--- src/rtl/muldiv_pkg.sv ---
// muldiv_pkg: shared opcode encodings for the multiply/divide unit.
// The instruction decoder and muldiv both import this package, so the
// encodings exist in exactly one place.
package muldiv_pkg;

  localparam logic [2:0] MD_MULT_OP  = 3'b000;
  localparam logic [2:0] MD_MULTU_OP = 3'b001;
  localparam logic [2:0] MD_DIV_OP   = 3'b010;
  localparam logic [2:0] MD_DIVU_OP  = 3'b011;
  localparam logic [2:0] MD_MTHI_OP  = 3'b100;
  localparam logic [2:0] MD_MTLO_OP  = 3'b101;

  // MULT/MULTU/DIV/DIVU: the iterative operations
  function automatic logic md_is_arith(input logic [2:0] op);
    return ~op[2];
  endfunction

  function automatic logic md_is_div(input logic [2:0] op);
    return ~op[2] & op[1];
  endfunction

  // MULT and DIV are the signed forms
  function automatic logic md_is_signed(input logic [2:0] op);
    return ~op[2] & ~op[0];
  endfunction

endpackage

--- src/rtl/muldiv_adder.sv ---
// adder: plain WIDTH-bit adder with carry in/out.
// Ports: op1, op2 (addends), cin (carry in), sum, carry (carry out).
module adder #(
  parameter int WIDTH = 32
) (
  input  logic [WIDTH-1:0] op1,
  input  logic [WIDTH-1:0] op2,
  input  logic             cin,
  output logic [WIDTH-1:0] sum,
  output logic             carry
);

  assign {carry, sum} = {1'b0, op1} + {1'b0, op2} + {{WIDTH{1'b0}}, cin};

endmodule

--- src/rtl/muldiv.sv ---
// muldiv: iterative multiply/divide unit owning the HI/LO registers.
// MULT/MULTU/DIV/DIVU take 33 cycles (32 iterations + 1 fix-up);
// MTHI/MTLO write HI/LO in a single cycle without raising busy.
// Ports:
//   clk, reset_n                 clock, async active-low reset
//   start_md_i, op_md_i          request and opcode (sampled in IDLE)
//   opr_a_md_i, opr_b_md_i       rs / rt operands
//   flush_md_i                   abort in-flight operation
//   busy_md_o, done_md_o         status; done pulses with the new HI/LO
//   hi_md_o, lo_md_o             HI/LO registers
//
// state | meaning
// ------+---------------------------------------------------------------
// IDLE  | waiting for a request; MTHI/MTLO handled here
// CALC  | one multiply/divide iteration per cycle, count 0..31
// FIX   | sign correction / divide-by-zero override, write HI/LO on exit
module muldiv
  import muldiv_pkg::*;
#(
  parameter int WIDTH = 32
) (
  input  logic             clk,
  input  logic             reset_n,
  input  logic             start_md_i,
  input  logic [2:0]       op_md_i,
  input  logic [WIDTH-1:0] opr_a_md_i,
  input  logic [WIDTH-1:0] opr_b_md_i,
  input  logic             flush_md_i,
  output logic             busy_md_o,
  output logic             done_md_o,
  output logic [WIDTH-1:0] hi_md_o,
  output logic [WIDTH-1:0] lo_md_o
);

  localparam int CW = $clog2(WIDTH);

  typedef enum logic [1:0] {S_IDLE, S_CALC, S_FIX} state_t;

  state_t r_state, w_state_nxt;

  logic [CW-1:0]    r_count;
  logic [WIDTH-1:0] r_acc;       // product high half / partial remainder
  logic [WIDTH-1:0] r_q;         // multiplier (shifting out) / quotient
  logic [WIDTH-1:0] r_b;         // multiplicand / divisor magnitude
  logic [WIDTH-1:0] r_raw_a;     // raw dividend for the divide-by-zero result
  logic             r_is_div, r_div_zero, r_neg_res, r_neg_rem;
  logic [WIDTH-1:0] r_hi, r_lo;
  logic             r_busy, r_done;

  logic             w_start, w_load, w_iter, w_commit, w_mthi, w_mtlo;
  logic             w_signed, w_div;
  logic [WIDTH-1:0] w_a_mag, w_b_mag;
  logic [WIDTH-1:0] w_add_op1, w_add_op2, w_sum;
  logic             w_add_cin, w_carry, w_ge;
  logic [WIDTH-1:0] w_shift_rem;
  logic [2*WIDTH-1:0] w_prod, w_prod_fix;
  logic [WIDTH-1:0] w_hi_fix, w_lo_fix;

  // ---------------- state register ----------------
  always_ff @(posedge clk or negedge reset_n) begin
    if (!reset_n) r_state <= S_IDLE;
    else          r_state <= w_state_nxt;
  end

  // ---------------- next-state logic ----------------
  always_comb begin
    w_state_nxt = r_state;
    case (r_state)
      S_IDLE: if (start_md_i && !flush_md_i && md_is_arith(op_md_i)) w_state_nxt = S_CALC;
      S_CALC: if (flush_md_i) w_state_nxt = S_IDLE;
              else if (r_count == CW'(WIDTH-1)) w_state_nxt = S_FIX;
      S_FIX:  w_state_nxt = S_IDLE;
      default: w_state_nxt = S_IDLE;
    endcase
  end

  // ---------------- control outputs ----------------
  always_comb begin
    w_start  = (r_state == S_IDLE) && start_md_i && !flush_md_i;
    w_load   = w_start && md_is_arith(op_md_i);
    w_mthi   = w_start && (op_md_i == MD_MTHI_OP);
    w_mtlo   = w_start && (op_md_i == MD_MTLO_OP);
    w_iter   = (r_state == S_CALC) && !flush_md_i;
    w_commit = (r_state == S_FIX) && !flush_md_i;
  end

  // ---------------- operand magnitudes ----------------
  assign w_signed = md_is_signed(op_md_i);
  assign w_div    = md_is_div(op_md_i);
  assign w_a_mag  = (w_signed && opr_a_md_i[WIDTH-1]) ? -opr_a_md_i : opr_a_md_i;
  assign w_b_mag  = (w_signed && opr_b_md_i[WIDTH-1]) ? -opr_b_md_i : opr_b_md_i;

  // ---------------- shared adder ----------------
  // Divide: trial subtract of the divisor from the shifted remainder
  // (op2 inverted, cin=1). Multiply: accumulate the multiplicand.
  assign w_shift_rem = {r_acc[WIDTH-2:0], r_q[WIDTH-1]};
  assign w_add_op1   = r_is_div ? w_shift_rem : r_acc;
  assign w_add_op2   = r_is_div ? ~r_b : r_b;
  assign w_add_cin   = r_is_div;

  adder #(.WIDTH(WIDTH)) u_adder (
    .op1   (w_add_op1),
    .op2   (w_add_op2),
    .cin   (w_add_cin),
    .sum   (w_sum),
    .carry (w_carry)
  );

  // The shifted remainder is really WIDTH+1 bits; its dropped top bit set
  // means it certainly exceeds the divisor.
  assign w_ge = r_acc[WIDTH-1] | w_carry;

  // ---------------- fix-up ----------------
  assign w_prod = {r_acc, r_q};

  always_comb begin
    w_prod_fix = r_neg_res ? -w_prod : w_prod;
    w_hi_fix   = w_prod_fix[2*WIDTH-1:WIDTH];
    w_lo_fix   = w_prod_fix[WIDTH-1:0];
    if (r_is_div) begin
      if (r_div_zero) begin
        w_hi_fix = r_raw_a;
        w_lo_fix = '1;
      end else begin
        w_hi_fix = r_neg_rem ? -r_acc : r_acc;
        w_lo_fix = r_neg_res ? -r_q : r_q;
      end
    end
  end

  // ---------------- datapath ----------------
  always_ff @(posedge clk or negedge reset_n) begin
    if (!reset_n) begin
      r_count    <= '0;
      r_acc      <= '0;
      r_q        <= '0;
      r_b        <= '0;
      r_raw_a    <= '0;
      r_is_div   <= 1'b0;
      r_div_zero <= 1'b0;
      r_neg_res  <= 1'b0;
      r_neg_rem  <= 1'b0;
      r_hi       <= '0;
      r_lo       <= '0;
      r_busy     <= 1'b0;
      r_done     <= 1'b0;
    end else begin
      r_busy <= (w_state_nxt != S_IDLE);
      r_done <= w_commit;
      if (w_load) begin
        r_count    <= '0;
        r_acc      <= '0;
        r_q        <= w_div ? w_a_mag : w_b_mag;
        r_b        <= w_div ? w_b_mag : w_a_mag;
        r_raw_a    <= opr_a_md_i;
        r_is_div   <= w_div;
        r_div_zero <= w_div && (opr_b_md_i == '0);
        r_neg_res  <= w_signed && (opr_a_md_i[WIDTH-1] ^ opr_b_md_i[WIDTH-1]);
        r_neg_rem  <= w_signed && opr_a_md_i[WIDTH-1];
      end
      if (w_iter) begin
        r_count <= r_count + 1'b1;
        if (r_is_div) begin
          r_acc <= w_ge ? w_sum : w_shift_rem;
          r_q   <= {r_q[WIDTH-2:0], w_ge};
        end else if (r_q[0]) begin
          {r_acc, r_q} <= {w_carry, w_sum, r_q[WIDTH-1:1]};
        end else begin
          {r_acc, r_q} <= {1'b0, r_acc, r_q[WIDTH-1:1]};
        end
      end
      if (w_commit) begin
        r_hi <= w_hi_fix;
        r_lo <= w_lo_fix;
      end
      if (w_mthi) r_hi <= opr_a_md_i;
      if (w_mtlo) r_lo <= opr_a_md_i;
    end
  end

  assign busy_md_o = r_busy;
  assign done_md_o = r_done;
  assign hi_md_o   = r_hi;
  assign lo_md_o   = r_lo;

endmodule

--- config.mk ---
export PLATFORM = asap7
export DESIGN_NAME = muldiv
export DESIGN_NICKNAME = d
export VERILOG_FILES = /design/src/rtl/muldiv_pkg.sv /design/src/rtl/muldiv_adder.sv /design/src/rtl/muldiv.sv
export SDC_FILE = /design/constraint.sdc
export NUM_CORES = 1
export LEC_CHECK = 0
export BUFFER_PORTS_ARGS = -buffer_cell BUFx2_ASAP7_75t_R
export CAP_MARGIN = 20
export CELL_PAD_IN_SITES_DETAIL_PLACEMENT = 1
export CELL_PAD_IN_SITES_GLOBAL_PLACEMENT = 1
export CORE_ASPECT_RATIO = 1.1
export CORE_MARGIN = 2
export CORE_UTILIZATION = 43
export CORNER = TC
export CTS_CLUSTER_DIAMETER = 20
export CTS_CLUSTER_SIZE = 12
export DETAILED_ROUTE_END_ITERATION = 16
export HOLD_SLACK_MARGIN = 8.0
export PLACE_DENSITY_LB_ADDON = 0.1
export REMOVE_ABC_BUFFERS = 1
export SYNTH_ARGS = -nofsm -noshare
export SYNTH_HDL_FRONTEND = slang
export SYNTH_SLANG_ARGS = --single-unit
--- constraint.sdc ---
# times in ps, capacitances in fF
create_clock -name clk -period 875 [get_ports clk]
set_clock_uncertainty 10 [all_clocks]
set_input_delay 175 -clock clk [delete_from_list [all_inputs] [get_ports clk]]
set_output_delay 175 -clock clk [all_outputs]
set_load 0.5 [all_outputs]
After elaboration in Yosys (flattened, before gate mapping)
Cells that the tools add are included.
Widths: inputs -> output; s select.
Word-level totals
  bits in registers: 205
  input port bits: 71
  output and inout port bits: 66
  word-level logic and storage cells: 86
Operators by class
  add/sub/neg operators: 8
  equality and inequality tests: 5
  muxes and demuxes: 32
  bitwise logic cells: 7
  reductions and logical operators: 20
Operators with widths (count)
  $mux 32: 25
  $neg 32->32: 4
  $mux 64: 1
  $neg 64->64: 1
  $add 32x32->33: 1
  $add 33x1->33: 1
  $logic_not 32->1: 1
  $not 32->32: 1
  $logic_and 1x1->1: 13
  $mux 5: 2
  $reduce_bool 2->1: 4
  $eq 3x3->1 const B: 2
  $mux 2: 3
  $add 5x1->5 const B: 1
  $eq 5x5->1 const B: 1
  $pmux 2 s2: 1
  $and 1x1->1: 2
  $eq 2x1->1 const B: 1
  $eq 2x2->1 const B: 1
  $logic_not 2->1: 1
  $not 1->1: 2
  $logic_not 1->1: 1
  $or 1x1->1: 1
  $xor 1x1->1: 1

Depth between registers and ports, before layout
Gate-level depths: netlist of run 1.
  depth in word-level cells: 8
  mapped depth: 21
  gate-level depth less buffers: 13

By module
A second synthesis of run 1 with hierarchy kept.
Second synthesis, totals
  cell total of the unflattened synthesis: 2315
  area total of the unflattened synthesis: 288.392 um^2
Modules (own cells, without submodules)
  muldiv: instances 1, cells each 2006, area each 253.765 um^2, seq. area each 77.711 um^2
  adder: instances 1, cells each 309, area each 34.628 um^2, seq. area each 0.000 um^2

Least setup slack after synthesis of run 1
OpenSTA, ideal clock, no wires.
  path kind: register -> register
  from: reg r_is_div
  to: reg r_acc[9]
  library setup time: 28.6 ps
  arrival time: 668.1 ps
  required time: 836.4 ps
  slack: 168.3 ps
  cell stages (with the launch flop): 22
  path buffers: 10
  period minus slack after synthesis: 706.7 ps
  path through: DFFASRHQNx1 -> BUFx2 -> BUFx2 -> BUFx2 -> BUFx2 -> BUFx2 -> BUFx2 -> BUFx2 -> NAND2x1 -> OA21x2 -> FAx1 -> AOI21x1 -> OA21x2 -> AO221x1 -> BUFx2 -> AND3x1 -> OA31x2 -> BUFx2 -> BUFx2 -> AOI211x1 -> AO21x1 -> OAI21x1
On the way
  word-level cells in the longest chain between the ends: 7
  elaborated cells between the ends (all ways): 9
  those cells by class: add/sub: 2; mux: 6; bitwise: 1
Ends and longest elaborated chain
  start, declared: RTL line muldiv.sv:46  | logic r_is_div, r_div_zero, r_neg_res, r_neg_rem;
  start signal, assigned: RTL line muldiv.sv:156  | r_is_div <= w_div;
  $mux 32 (on tied branches): RTL line muldiv.sv:97, muldiv.sv:98
  $add 32x32->33: RTL line muldiv_adder.sv:13  | assign {carry, sum} = {1'b0, op1} + {1'b0, op2} + {{WIDTH{1'b0}}, cin};
  $add 33x1->33: RTL line muldiv_adder.sv:13
  $or 1x1->1: RTL line muldiv.sv:111  | assign w_ge = r_acc[WIDTH-1] | w_carry;
  $mux 32: RTL line muldiv.sv:164  | r_acc <= w_ge ? w_sum : w_shift_rem;
  $mux 32 (*): RTL line muldiv.sv:163  | if (r_is_div) begin
  $mux 32 (*): RTL line muldiv.sv:161  | if (w_iter) begin
  end signal, assigned: RTL line muldiv.sv:164
  end signal, assigned: RTL line muldiv.sv:167  | {r_acc, r_q} <= {w_carry, w_sum, r_q[WIDTH-1:1]};
  end signal, assigned: RTL line muldiv.sv:169  | {r_acc, r_q} <= {1'b0, r_acc, r_q[WIDTH-1:1]};
  end, declared: RTL line muldiv.sv:42  | logic [WIDTH-1:0] r_acc;
Every way passes the cells marked *; elsewhere a longest branch is shown, timed or not.
A chain may end at the register's enable or synchronous reset.

Worst setup path after layout of run 1
  from: reg r_is_div
  to: reg r_acc[5]
Same word-level chain as after synthesis.

==> reports/qor.yml, run 1 <==
synth_simple_gate_area_share_pct: 22.68
synthCells: 2403
routabilityCongestion: 0.5989
crit_path_frequent_cell: "OA21x2"
combPwrFrac_pct: 62.8
hold_class: "reg -> reg"
cp.required_ps: 938
cts.hold.buffers_added: 0
grt_pass1_wl_microns: 13930
synth_compound_area_share_pct: 31.40
critPathKind: "reg -> reg"
grt-ovfl-total: 0
reg2reg_setup_slack_ps: 203
reg2reg_to: "r_acc[5]$_DFFE_PN0P_"
cts_root_buf: "BUFx8"
setup_tns_ps: 0
status: "finished with violations"
coreArea_sq_um: 678.9
synth.distinct_cells: 42
drv_cap: 0
syn_area_sq_um: 294.4
synth-adder-area-share_pct: 0.6043
area.sequential_sq_um: 77.71
grt_pass1_vias: 21990
cp-endpoint: "r_acc[5]$_DFFE_PN0P_"
area_delta_synth_final_pct: 6.801
clkPwrFrac_pct: 13.1
p_sw_mw: 0.9060
min_period_ps: 671.8
drtAntennaViolNets: 0
fmaxAchievable_mhz: 1489
ys_ff_latch: 205
p_per_area_nw_per_um2: 6690
vias: 24530
multi_input_area_sq_um: 193.5
cts_tree: "built"
dp.final_hpwl_microns: 7001
total_power_mw: 2.103
synth-xor-area-share_pct: 11.06
cts_setup_buffers: 0
crit_path_max_fanout: 110
die_w_microns: 28.95
yosysSeqAreaShare_pct: 26.40
yosys.area.top_type: "DFFASRHQNx1"
cts.sinks: 205
clkSlewWorstSetupHoldPaths_ps: 13
numCtsBuffers: 21
rr_worst_depth: 12
crit_slowest_cell: "DFFASRHQNx1"
endpoint_kind: "flop"
crit_arrival_ps: 734
post_drt_wl_per_cell_microns: 3.473
vdd_ir_drop_max_mv: 1.874
num-nets-final: 2670
ys_warn_count: 1
rsz0062_at_grt: "false"
num_io_pins: 137
async_flop_share_pct: 100.0
p_sw_share_pct: 43.08
r2r-start: "r_is_div$_DFFE_PN0P_"
synthFlopType: "DFFASRHQNx1"
violations: "slew limit"
dieArea_sq_um: 910.1
start_util_pct: 43.36
route.detailed.drc: 0
clock_path_buffers: 3
synth_comb_area_leader: "compound AO/OA/AOI/OAI gates"
fin_crit_sh_pct: 76.77
clkLatencyLatePin_ps: 94
fin_cells: 2801
placed_cells: 2777
max_slew_margin_pct: -3.511
power_frac_seq_pct: 24.0
fill_cells: 4595
avgSynthCellArea_sq_um: 0.1225
viasPerCell: 8.758
cp_slowest_stage_delay_ps: 81
internal_power_mw: 1.197
tightest_slew_ps: 331.2
grt_max_degree: 121
hold_ws_ps: 60.64
synthTopCellsByArea: "DFFASRHQNx1, AO21x1, XNOR2x2"
diodes: 0
cts_resized: 0
rows: 101
drt-pass1-iter-count: 4
grt_use_total_pct: 12.28
cp_cell_sequence: "BUFx6f -> NOR2x1 -> OR3x1 -> AND4x1 -> OA211x2 -> OA21x2 -> OA33x2 -> OA31x2 -> AND2x2 -> XNOR2x2 -> AO21x1 -> OA21x2"
hold_violations: 0
wl_microns: 9728
setup.worst_path.start: "r_is_div$_DFFE_PN0P_"
drive_above_1_share_pct: 34.86
io_buffers: 136
leakage_nw: 230.6
fp.dieH_microns: 31.44
drt_iter0_markers: 724
htreeDepth: 1
synth.top_cell.area_share_pct: 26.40
final-setup-viol-count: 0
report.final.slew_viol_count: 18
cp-start-kind: "flop"
==> per-stage QoR <==
step | util, % | setup slack, ps | area (sq um)
2_1_floorplan | - | -918.1 | 288.9
3_3_place_gp | 45.33 | 222.5 | 307.7
3_5_place_dp | 45.33 | 218.4 | 307.7
4_1_cts | 46.31 | 232.1 | 314.4
5_1_grt | 46.31 | 195.8 | 314.4
6_report | 46.31 | 203.3 | 314.4
==> routing by layer <==
| layer | global-route usage [%] | vias up | routed length (microns) |
|---|---|---|---|
| M3 | 27.16 | 1496 | 5074 |
| M2 | 27.68 | 14290 | 3545 |
| M1 | - | 8585 | - |
| M6 | 0 | 0 | 0 |
| M7 | 0 | - | 0 |
| M4 | 1.912 | 157 | 839 |
| M5 | 2.333 | 0 | 268 |
==> area by class of cell <==
cell class	count	share of cell area [%]
clock inverters	2	0.09275
inverters	199	2.787
tie cells	205	2.852
multi-input cells	1802	61.56
clock buffers	22	2.027
well taps	202	1.874
repair buffers	164	4.086
flip-flops and latches	205	24.72
==> how the worst min path moves through the flow <==
stage                              end  cells past startpoint                    start
4_1_cts        r_raw_a[13]$_DFFE_PN0P_                      2  r_raw_a[13]$_DFFE_PN0P_
5_1_grt        r_raw_a[13]$_DFFE_PN0P_                      2  r_raw_a[13]$_DFFE_PN0P_
3_5_place_dp   r_raw_a[13]$_DFFE_PN0P_                      2  r_raw_a[13]$_DFFE_PN0P_
6_report       r_raw_a[13]$_DFFE_PN0P_                      2  r_raw_a[13]$_DFFE_PN0P_
3_3_place_gp   r_raw_a[13]$_DFFE_PN0P_                      2  r_raw_a[13]$_DFFE_PN0P_
2_1_floorplan  r_raw_a[13]$_DFFE_PN0P_                      2  r_raw_a[13]$_DFFE_PN0P_
==> worst max-delay path: cells and delay by family, from the launching register on <==
kind | cells | cell delay (ps)
AO/OA/AOI/OAI | 6 | 225
XOR/XNOR | 1 | 29
buffers and inverters | 1 | 70
flip-flops | 1 | 81
AND/OR/NAND/NOR | 4 | 176
==> layout by cell type (no fill, tap or decap), types with 26 or more instances in the layout <==
master / instances
AO221x1: 56
NAND2x1: 151
OR2x2: 57
OR3x1: 104
XOR2x2: 31
AO32x1: 35
OAI21x1: 58
INVx1: 197
DFFASRHQNx1: 205
AOI21x1: 26
NOR2x1: 118
OA21x2: 122
AND2x2: 155
AND3x1: 86
OA211x2: 123
BUFx2: 136
AO21x1: 344
AND4x1: 28
XNOR2x2: 171
TIEHIx1: 205
==> cells in the mapped netlist (all sizes together), types with 6 or more instances <==
master	number
AO21	344
BUF	196
INV	199
XNOR2	172
AOI21	26
XOR2	31
DFFASRHQN	205
OR4	11
NOR2	118
OAI21	58
NAND2	151
OR2	57
OA31	8
OAI22	16
AND3	86
AO221	56
AND5	13
AOI211	6
AND4	28
OR3	105
OA211	123
AND2	155
AO31	6
AO32	35
MAJ	12
OR5	6
OA22	20
AOI22	11
OA21	122
NAND3	7
==> flip-flops by register name (all words and copies together), names as in the netlist, 2 cells and up <==
signal,flops
r_state,2
hi_md_o,32
r_count,5
r_acc,32
lo_md_o,32
r_raw_a,32
r_q,32
r_b,32
==> power groups by stage <==
| stage | clock network (mW) | registers [mW] | logic, mW |
|---|---|---|---|
| CTS | 0.278 | 0.505 | 1.32 |
| finish | 0.277 | 0.506 | 1.32 |
| detailed placement | 0 | 0.509 | 1.31 |
| floorplan | 0 | 0.494 | 1.12 |
| global route | 0.288 | 0.513 | 1.37 |
| global placement | 0 | 0.508 | 1.30 |
==> kinds of logic (layout without fill, tap and decap cells) <==
family / after synthesis / after routing
other: 1 / 205
AO/OA/AOI/OAI: 845 / 845
AND/OR/NAND/NOR: 741 / 741
adder cells (fa/ha/maj): 13 / 13
buffers and inverters: 395 / 387
flip-flops: 205 / 205
XOR/XNOR: 203 / 203
Power figures use the tool's default switching activity.
==> run 2, diff against run 1 <==
--- a/config.mk
+++ b/config.mk
@@ -5,6 +5,7 @@
 export SDC_FILE = /design/constraint.sdc
 export NUM_CORES = 1
 export LEC_CHECK = 0
+export ABC_AREA = 1
 export BUFFER_PORTS_ARGS = -buffer_cell BUFx2_ASAP7_75t_R
 export CAP_MARGIN = 20
 export CELL_PAD_IN_SITES_DETAIL_PLACEMENT = 1
==> constraint.sdc (replaced) <==
# times in ps, capacitances in fF
create_clock -name clk -period 660 [get_ports clk]
set_clock_uncertainty 10 [all_clocks]
set_input_delay 132 -clock clk [delete_from_list [all_inputs] [get_ports clk]]
set_output_delay 132 -clock clk [all_outputs]
set_load 0.5 [all_outputs]
==> run 2 against run 1 <==
- the run now ends clean
- count of clock-buffer cells in the layout is the same
- non-clock buffer count up 13
- power increased by 67%
- utilization grew 0.64 points
- synthesized area is 7.2% higher
- global-route usage shrank 0.21 points
- via count up 2.4%
- hold slack got worse by 35 ps
- critical path type unchanged
- largest cell class unchanged
- largest power group unchanged
==> reports/qor.yml, run 2 <==
status: "finished clean"
vias: 25120
reg2reg_setup_slack_ps: 74
synth.distinct_cells: 40
p_per_area_nw_per_um2: 10340
fin_crit_sh_pct: 88.86
syn_area_sq_um: 315.5
crit_slowest_cell: "DFFASRHQNx1"
wl_m3_microns: 5119
num_io_pins: 137
cts_root_buf: "BUFx8"
place_ws_ps: 80.05
wl_microns: 9993
hold_class: "in -> async"
drv_cap: 0
clkLatencyLatePin_ps: 95
path_buf_inv: 4
drt_iter0_markers: 527
setup_tns_ps: 0
r2r-start: "r_is_div$_DFFE_PN0P_"
diodes: 0
min_period_ps: 586.5
setup_ws_ps: 73.50
crit_arrival_ps: 640
rsz0062_at_grt: "false"
yosys.area.top_type: "DFFASRHQNx1"
cts.hold.buffers_added: 0
coreArea_sq_um: 723.3
final_common_cell: "NAND2x1"
synthCells: 2690
avgSynthCellArea_sq_um: 0.1173
hold_violations: 0
critical_path.top_delay_family: "simple AND/OR/NAND/NOR gates"
area_delta_synth_final_pct: 7.624
dr_wl_m4_microns: 808
setup.worst_path.start: "r_is_div$_DFFE_PN0P_"
drtAntennaViolNets: 0
grt-ovfl-total: 0
grt_max_degree: 107
critPathKind: "reg -> reg"
final-setup-viol-count: 0
cp_cell_sequence: "BUFx10 -> NAND2x1 -> OAI21x1 -> XNOR2x2 -> NOR2x1 -> INVx1 -> NOR2x1 -> NAND2x1 -> INVx1 -> AOI21x1 -> NAND3x2 -> INVx3 -> OA21x2 -> AOI21x1 -> OAI21x1"
grt_pass1_vias: 23100
cts_resized: 0
max_slew_margin_pct: 17.55
cp.required_ps: 713
clock_path_buffers: 3
wl_m2_microns: 3894
fmaxAchievable_mhz: 1705
leakage_nw: 233.2
route.detailed.drc: 0
rows: 104
crit_path_max_fanout: 83
rr_worst_depth: 15
async_flop_share_pct: 100.0
yosysSeqAreaShare_pct: 24.63
cp_slowest_stage_delay_ps: 79
drt-pass1-iter-count: 4
cts_tree: "built"
grt_pass1_wl_microns: 14460
post_drt_wl_per_cell_microns: 3.135
io_buffers: 136
cp-start-kind: "flop"
ys_warn_count: 1
dp.final_hpwl_microns: 7754
clkSlewWorstSetupHoldPaths_ps: 14
report.final.slew_viol_count: 0
grt_use_total_pct: 12.06
cts.sinks: 205
synth.top_cell.area_share_pct: 24.63
htreeDepth: 1
ys_ff_latch: 205
endpoint_kind: "flop"
die_w_microns: 29.83
cts_setup_buffers: 0
numCtsBuffers: 21
drive_above_1_share_pct: 20.19
synthTopCellsByArea: "DFFASRHQNx1, NAND2x1, XOR2x2"
num-nets-final: 2998
viasPerCell: 7.880
fp.dieH_microns: 32.41
dieArea_sq_um: 966.7
routabilityCongestion: 0.5898
synthFlopType: "DFFASRHQNx1"
vdd_ir_drop_max_mv: 3.869
layout_common_cells: "NAND2x1, INVx1, AO21x1"
tightest_slew_ps: 263.8
ys_top_cells_by_count: "INVx1, NAND2x1, AO21x1"
reg2reg_to: "r_acc[2]$_DFFE_PN0P_"
start_util_pct: 43.62
## run 2: cell types whose count changed in the layout (fill, tap and decap cells not counted), sizes merged, moves of 48 or more
| cell | change |
|---|---|
| NOR2 | +137 |
| XOR2 | +144 |
| XNOR2 | -146 |
| OR2 | -49 |
| INV | +152 |
| OA211 | -93 |
| AND2 | -86 |
| NAND2 | +199 |
| OA21 | -48 |
| AO21 | -60 |
| OR3 | -79 |
| OAI21 | +164 |
| AOI21 | +193 |
## run 2: stage by stage
stage	area [sq um]	hold WS [ps]	total power [mW]	utilization, %	std cells
3_5_place_dp	332.9	47.65	3.132	46.03	3164
3_3_place_gp	332.9	46.48	3.108	46.03	3164
5_1_grt	339.6	27.18	3.640	46.95	3188
6_report	339.6	25.34	3.510	46.95	3188
4_1_cts	339.6	28.88	3.504	46.95	3188
2_1_floorplan	311.0	44.85	2.793	-	2726
## run 2: cells by family after synthesis
kind of cell | count (synthesis) | share of synthesized area [%]
flip-flops | 205 | 24.63
buffers and inverters | 519 | 9.154
other | 1 | 0.01386
XOR/XNOR | 201 | 10.22
adder cells (fa/ha/maj) | 1 | 0.06469
AO/OA/AOI/OAI | 923 | 31.84
AND/OR/NAND/NOR | 840 | 24.08
## run 2: area by class of cell
class,instances,area [sq um]
fill,5114,383.7
multi-input combinational,1965,208.9
sequential,205,77.71
inverter,351,15.47
timing repair buffer,177,14.27
tie,205,8.967
tap,261,7.611
clock buffer,22,6.371
clock inverter,2,0.2916
## run 2: power breakdown
group	leakage (nW)	switching, mW	internal [mW]
clock	10.4	0.160	0.205
combinational	189	1.44	1.01
sequential	34.2	0.193	0.500
total	233	1.79	1.72
## run 2: worst max path at each step
| stage | slack (ps) | end | cells after the start |
|---|---|---|---|
| 3_3_place_gp | 90 | r_acc[30]$_DFFE_PN0P_ | 17 |
| 3_5_place_dp | 80 | r_acc[30]$_DFFE_PN0P_ | 17 |
| 6_report | 74 | r_acc[2]$_DFFE_PN0P_ | 15 |
| 5_1_grt | 51 | r_acc[30]$_DFFE_PN0P_ | 17 |
| 4_1_cts | 82 | r_acc[1]$_DFFE_PN0P_ | 16 |
| 2_1_floorplan | -1096 | r_acc[18]$_DFFE_PN0P_ | 17 |
## run 2: layer usage
layer | share of wire (%) | vias up | global-route usage, %
M7 | 0 | - | 0
M1 | - | 9090 | -
M6 | 0 | 0 | 0
M2 | 39 | 14560 | 27.74
M4 | 8.1 | 123 | 2.508
M5 | 1.7 | 0 | 1.405
M3 | 51 | 1352 | 26.37
## run 2: worst reg2reg max path: stages (launching register included)
cell and delay (ps):
DFFASRHQNx1 79, BUFx10 49, NAND2x1 86, OAI21x1 29, XNOR2x2 45, NOR2x1 20, INVx1 15, NOR2x1 18
NAND2x1 26, INVx1 15, AOI21x1 24, NAND3x2 18, INVx3 46, OA21x2 54, AOI21x1 11, OAI21x1 14
==> run 3, diff against run 2 <==
--- a/config.mk
+++ b/config.mk
@@ -10,14 +10,15 @@
 export CAP_MARGIN = 20
 export CELL_PAD_IN_SITES_DETAIL_PLACEMENT = 1
 export CELL_PAD_IN_SITES_GLOBAL_PLACEMENT = 1
-export CORE_ASPECT_RATIO = 1.1
 export CORE_MARGIN = 2
 export CORE_UTILIZATION = 43
 export CORNER = TC
+export CTS_BUF_LIST = BUFx4_ASAP7_75t_R
 export CTS_CLUSTER_DIAMETER = 20
 export CTS_CLUSTER_SIZE = 12
 export DETAILED_ROUTE_END_ITERATION = 16
 export HOLD_SLACK_MARGIN = 8.0
+export MAX_ROUTING_LAYER = M5
 export PLACE_DENSITY_LB_ADDON = 0.1
 export REMOVE_ABC_BUFFERS = 1
 export SYNTH_ARGS = -nofsm -noshare
==> run 3 against run 2 <==
- first-iteration DRC count decreased by 0.76%
- via count increased by 2.2%
- setup slack got worse by 68 ps
- non-clock buffer count increased by 7
- sequential power decreased by 0.7%
- combinational power about the same
- highest routed layer unchanged
- routed wire length increased by 1.5%
- count of clock-buffer cells in the layout unchanged
- largest cell class unchanged
==> reports/qor.yml, run 3 (synthesized netlist as in run 2, its figures left out) <==
drtAntennaViolNets: 0
grt_pass1_vias: 23100
start_util_pct: 43.72
place_ws_ps: 62.63
report.final.slew_viol_count: 0
crit_path_max_fanout: 90
cp-start-kind: "flop"
numCtsBuffers: 21
fp.dieH_microns: 31.09
leakage_nw: 227.8
area_delta_synth_final_pct: 6.525
path_buf_inv: 4
fill_cells: 5133
drive_above_1_share_pct: 20.38
cp_cell_sequence: "BUFx10 -> NAND2x1 -> OAI21x1 -> XOR2x2 -> NOR2x1 -> INVx1 -> NOR2x1 -> NAND2x1 -> INVx1 -> AOI21x1 -> NAND3x2 -> BUFx6f -> OAI21x1 -> AOI21x1 -> NOR2x1 -> OAI21x1"
final-setup-viol-count: 0
critical_path.top_delay_family: "simple AND/OR/NAND/NOR gates"
io_buffers: 136
vdd_ir_drop_max_mv: 4.620
die_w_microns: 31.09
clkLatencyLatePin_ps: 101
fmaxAchievable_mhz: 1528
htreeDepth: 1
cts_tree: "built"
use_m3_pct: 25.67
clkSlewWorstSetupHoldPaths_ps: 27
tightest_slew_ps: 302.2
status: "finished clean"
hold_class: "in -> async"
wl_microns: 10140
num-nets-final: 3005
dieArea_sq_um: 966.5
setup_tns_ps: 0
cts_root_buf: "BUFx4"
reg2reg_to: "r_acc[28]$_DFFE_PN0P_"
design_area_sq_um: 336.1
drt_iter0_markers: 523
routabilityCongestion: 0.6601
critPathKind: "reg -> reg"
total_power_mw: 3.344
min_period_ps: 654.5
cts.sinks: 205
crit_slowest_cell: "DFFASRHQNx1"
p_per_area_nw_per_um2: 9949
coreArea_sq_um: 721.7
m2_usage_pct: 29.08
grt-busiest-layer: "M2"
cts_resized: 0
drt-pass1-iter-count: 4
viasPerCell: 8.067
rows: 99
diodes: 0
num_io_pins: 137
post-route-util_pct: 46.57
multi_input_area_sq_um: 208.9
layout_common_cells: "NAND2x1, INVx1, AO21x1"
dp.final_hpwl_microns: 7939
fin_crit_sh_pct: 99.17
grt_pass1_wl_microns: 14580
cp_slowest_stage_delay_ps: 87
r2r-start: "r_is_div$_DFFE_PN0P_"
post_drt_wl_per_cell_microns: 3.186
final_common_cell: "NAND2x1"
cts_setup_buffers: 0
reg2reg_setup_slack_ps: 6
cp.depth: 16
hold_violations: 0
grt_use_total_pct: 15.84
rsz0062_at_grt: "false"
drv_cap: 0
grt-ovfl-total: 0
area.sequential_sq_um: 77.71
vias: 25670
crit_arrival_ps: 725
setup_ws_ps: 5.511
grt_max_degree: 93
clock_path_buffers: 3
route.detailed.drc: 0
rr_worst_depth: 16
cp.required_ps: 730
endpoint_kind: "flop"
max_slew_margin_pct: 5.559
m4_usage_pct: 2.503
placed_cell_area_sq_um: 333.2
## run 3: how the worst max path moves through the flow
stage	from	end	slack [ps]
global placement	r_is_div$_DFFE_PN0P_	r_acc[23]$_DFFE_PN0P_	96
global route	r_is_div$_DFFE_PN0P_	r_acc[30]$_DFFE_PN0P_	0.2
finish	r_is_div$_DFFE_PN0P_	r_acc[28]$_DFFE_PN0P_	6
detailed placement	r_is_div$_DFFE_PN0P_	r_acc[22]$_DFFE_PN0P_	63
CTS	r_is_div$_DFFE_PN0P_	r_acc[30]$_DFFE_PN0P_	59
floorplan	r_is_div$_DFFE_PN0P_	r_acc[18]$_DFFE_PN0P_	-1096
## run 3: worst reg2reg max path, stage by stage (launching register included)
cell and delay (ps):
DFFASRHQNx1 87, BUFx10 48, NAND2x1 146, OAI21x1 31, XOR2x2 47, NOR2x1 25, INVx1 15, NOR2x1 14
NAND2x1 14, INVx1 13, AOI21x1 20, NAND3x2 28, BUFx6f 48, OAI21x1 36, AOI21x1 20, NOR2x1 15
OAI21x1 14
## run 3: final cells by class
type | instances | share of cell area (%)
repair buffers | 184 | 4.581
flip-flops and latches | 205 | 23.12
clock inverters | 2 | 0.06073
inverters | 351 | 4.602
tie cells | 205 | 2.668
clock buffers | 22 | 0.6680
well taps | 248 | 2.152
multi-input cells | 1965 | 62.15
## run 3: through the flow
| step | hold slack, ps | cells |
|---|---|---|
| CTS | 20.08 | 3180 |
| global route | 22.05 | 3182 |
| detailed placement | 47.34 | 3156 |
| finish | 27.57 | 3182 |
| floorplan | 44.85 | 2726 |
| global placement | 46.60 | 3156 |
## run 3: where the power goes
group | internal (mW) | switching, mW | leakage (nW)
registers | 0.496 | 0.193 | 34.2
logic | 1.01 | 1.45 | 191
clock network | 0.0622 | 0.133 | 2.88
total | 1.57 | 1.77 | 228
## run 3: routing by layer
| layer | wire length (microns) | up-vias |
|---|---|---|
| M2 | 3998 | 14840 |
| M7 | 0 | - |
| M1 | - | 9104 |
| M4 | 911 | 154 |
| M6 | 0 | 0 |
| M5 | 188 | 0 |
| M3 | 5040 | 1569 |
## run 3: what timing repair did
item | in CTS | in global routing
setup endpoints to repair | 0 | 0
hold buffers | 0 | 1
hold endpoints to repair | 0 | 3
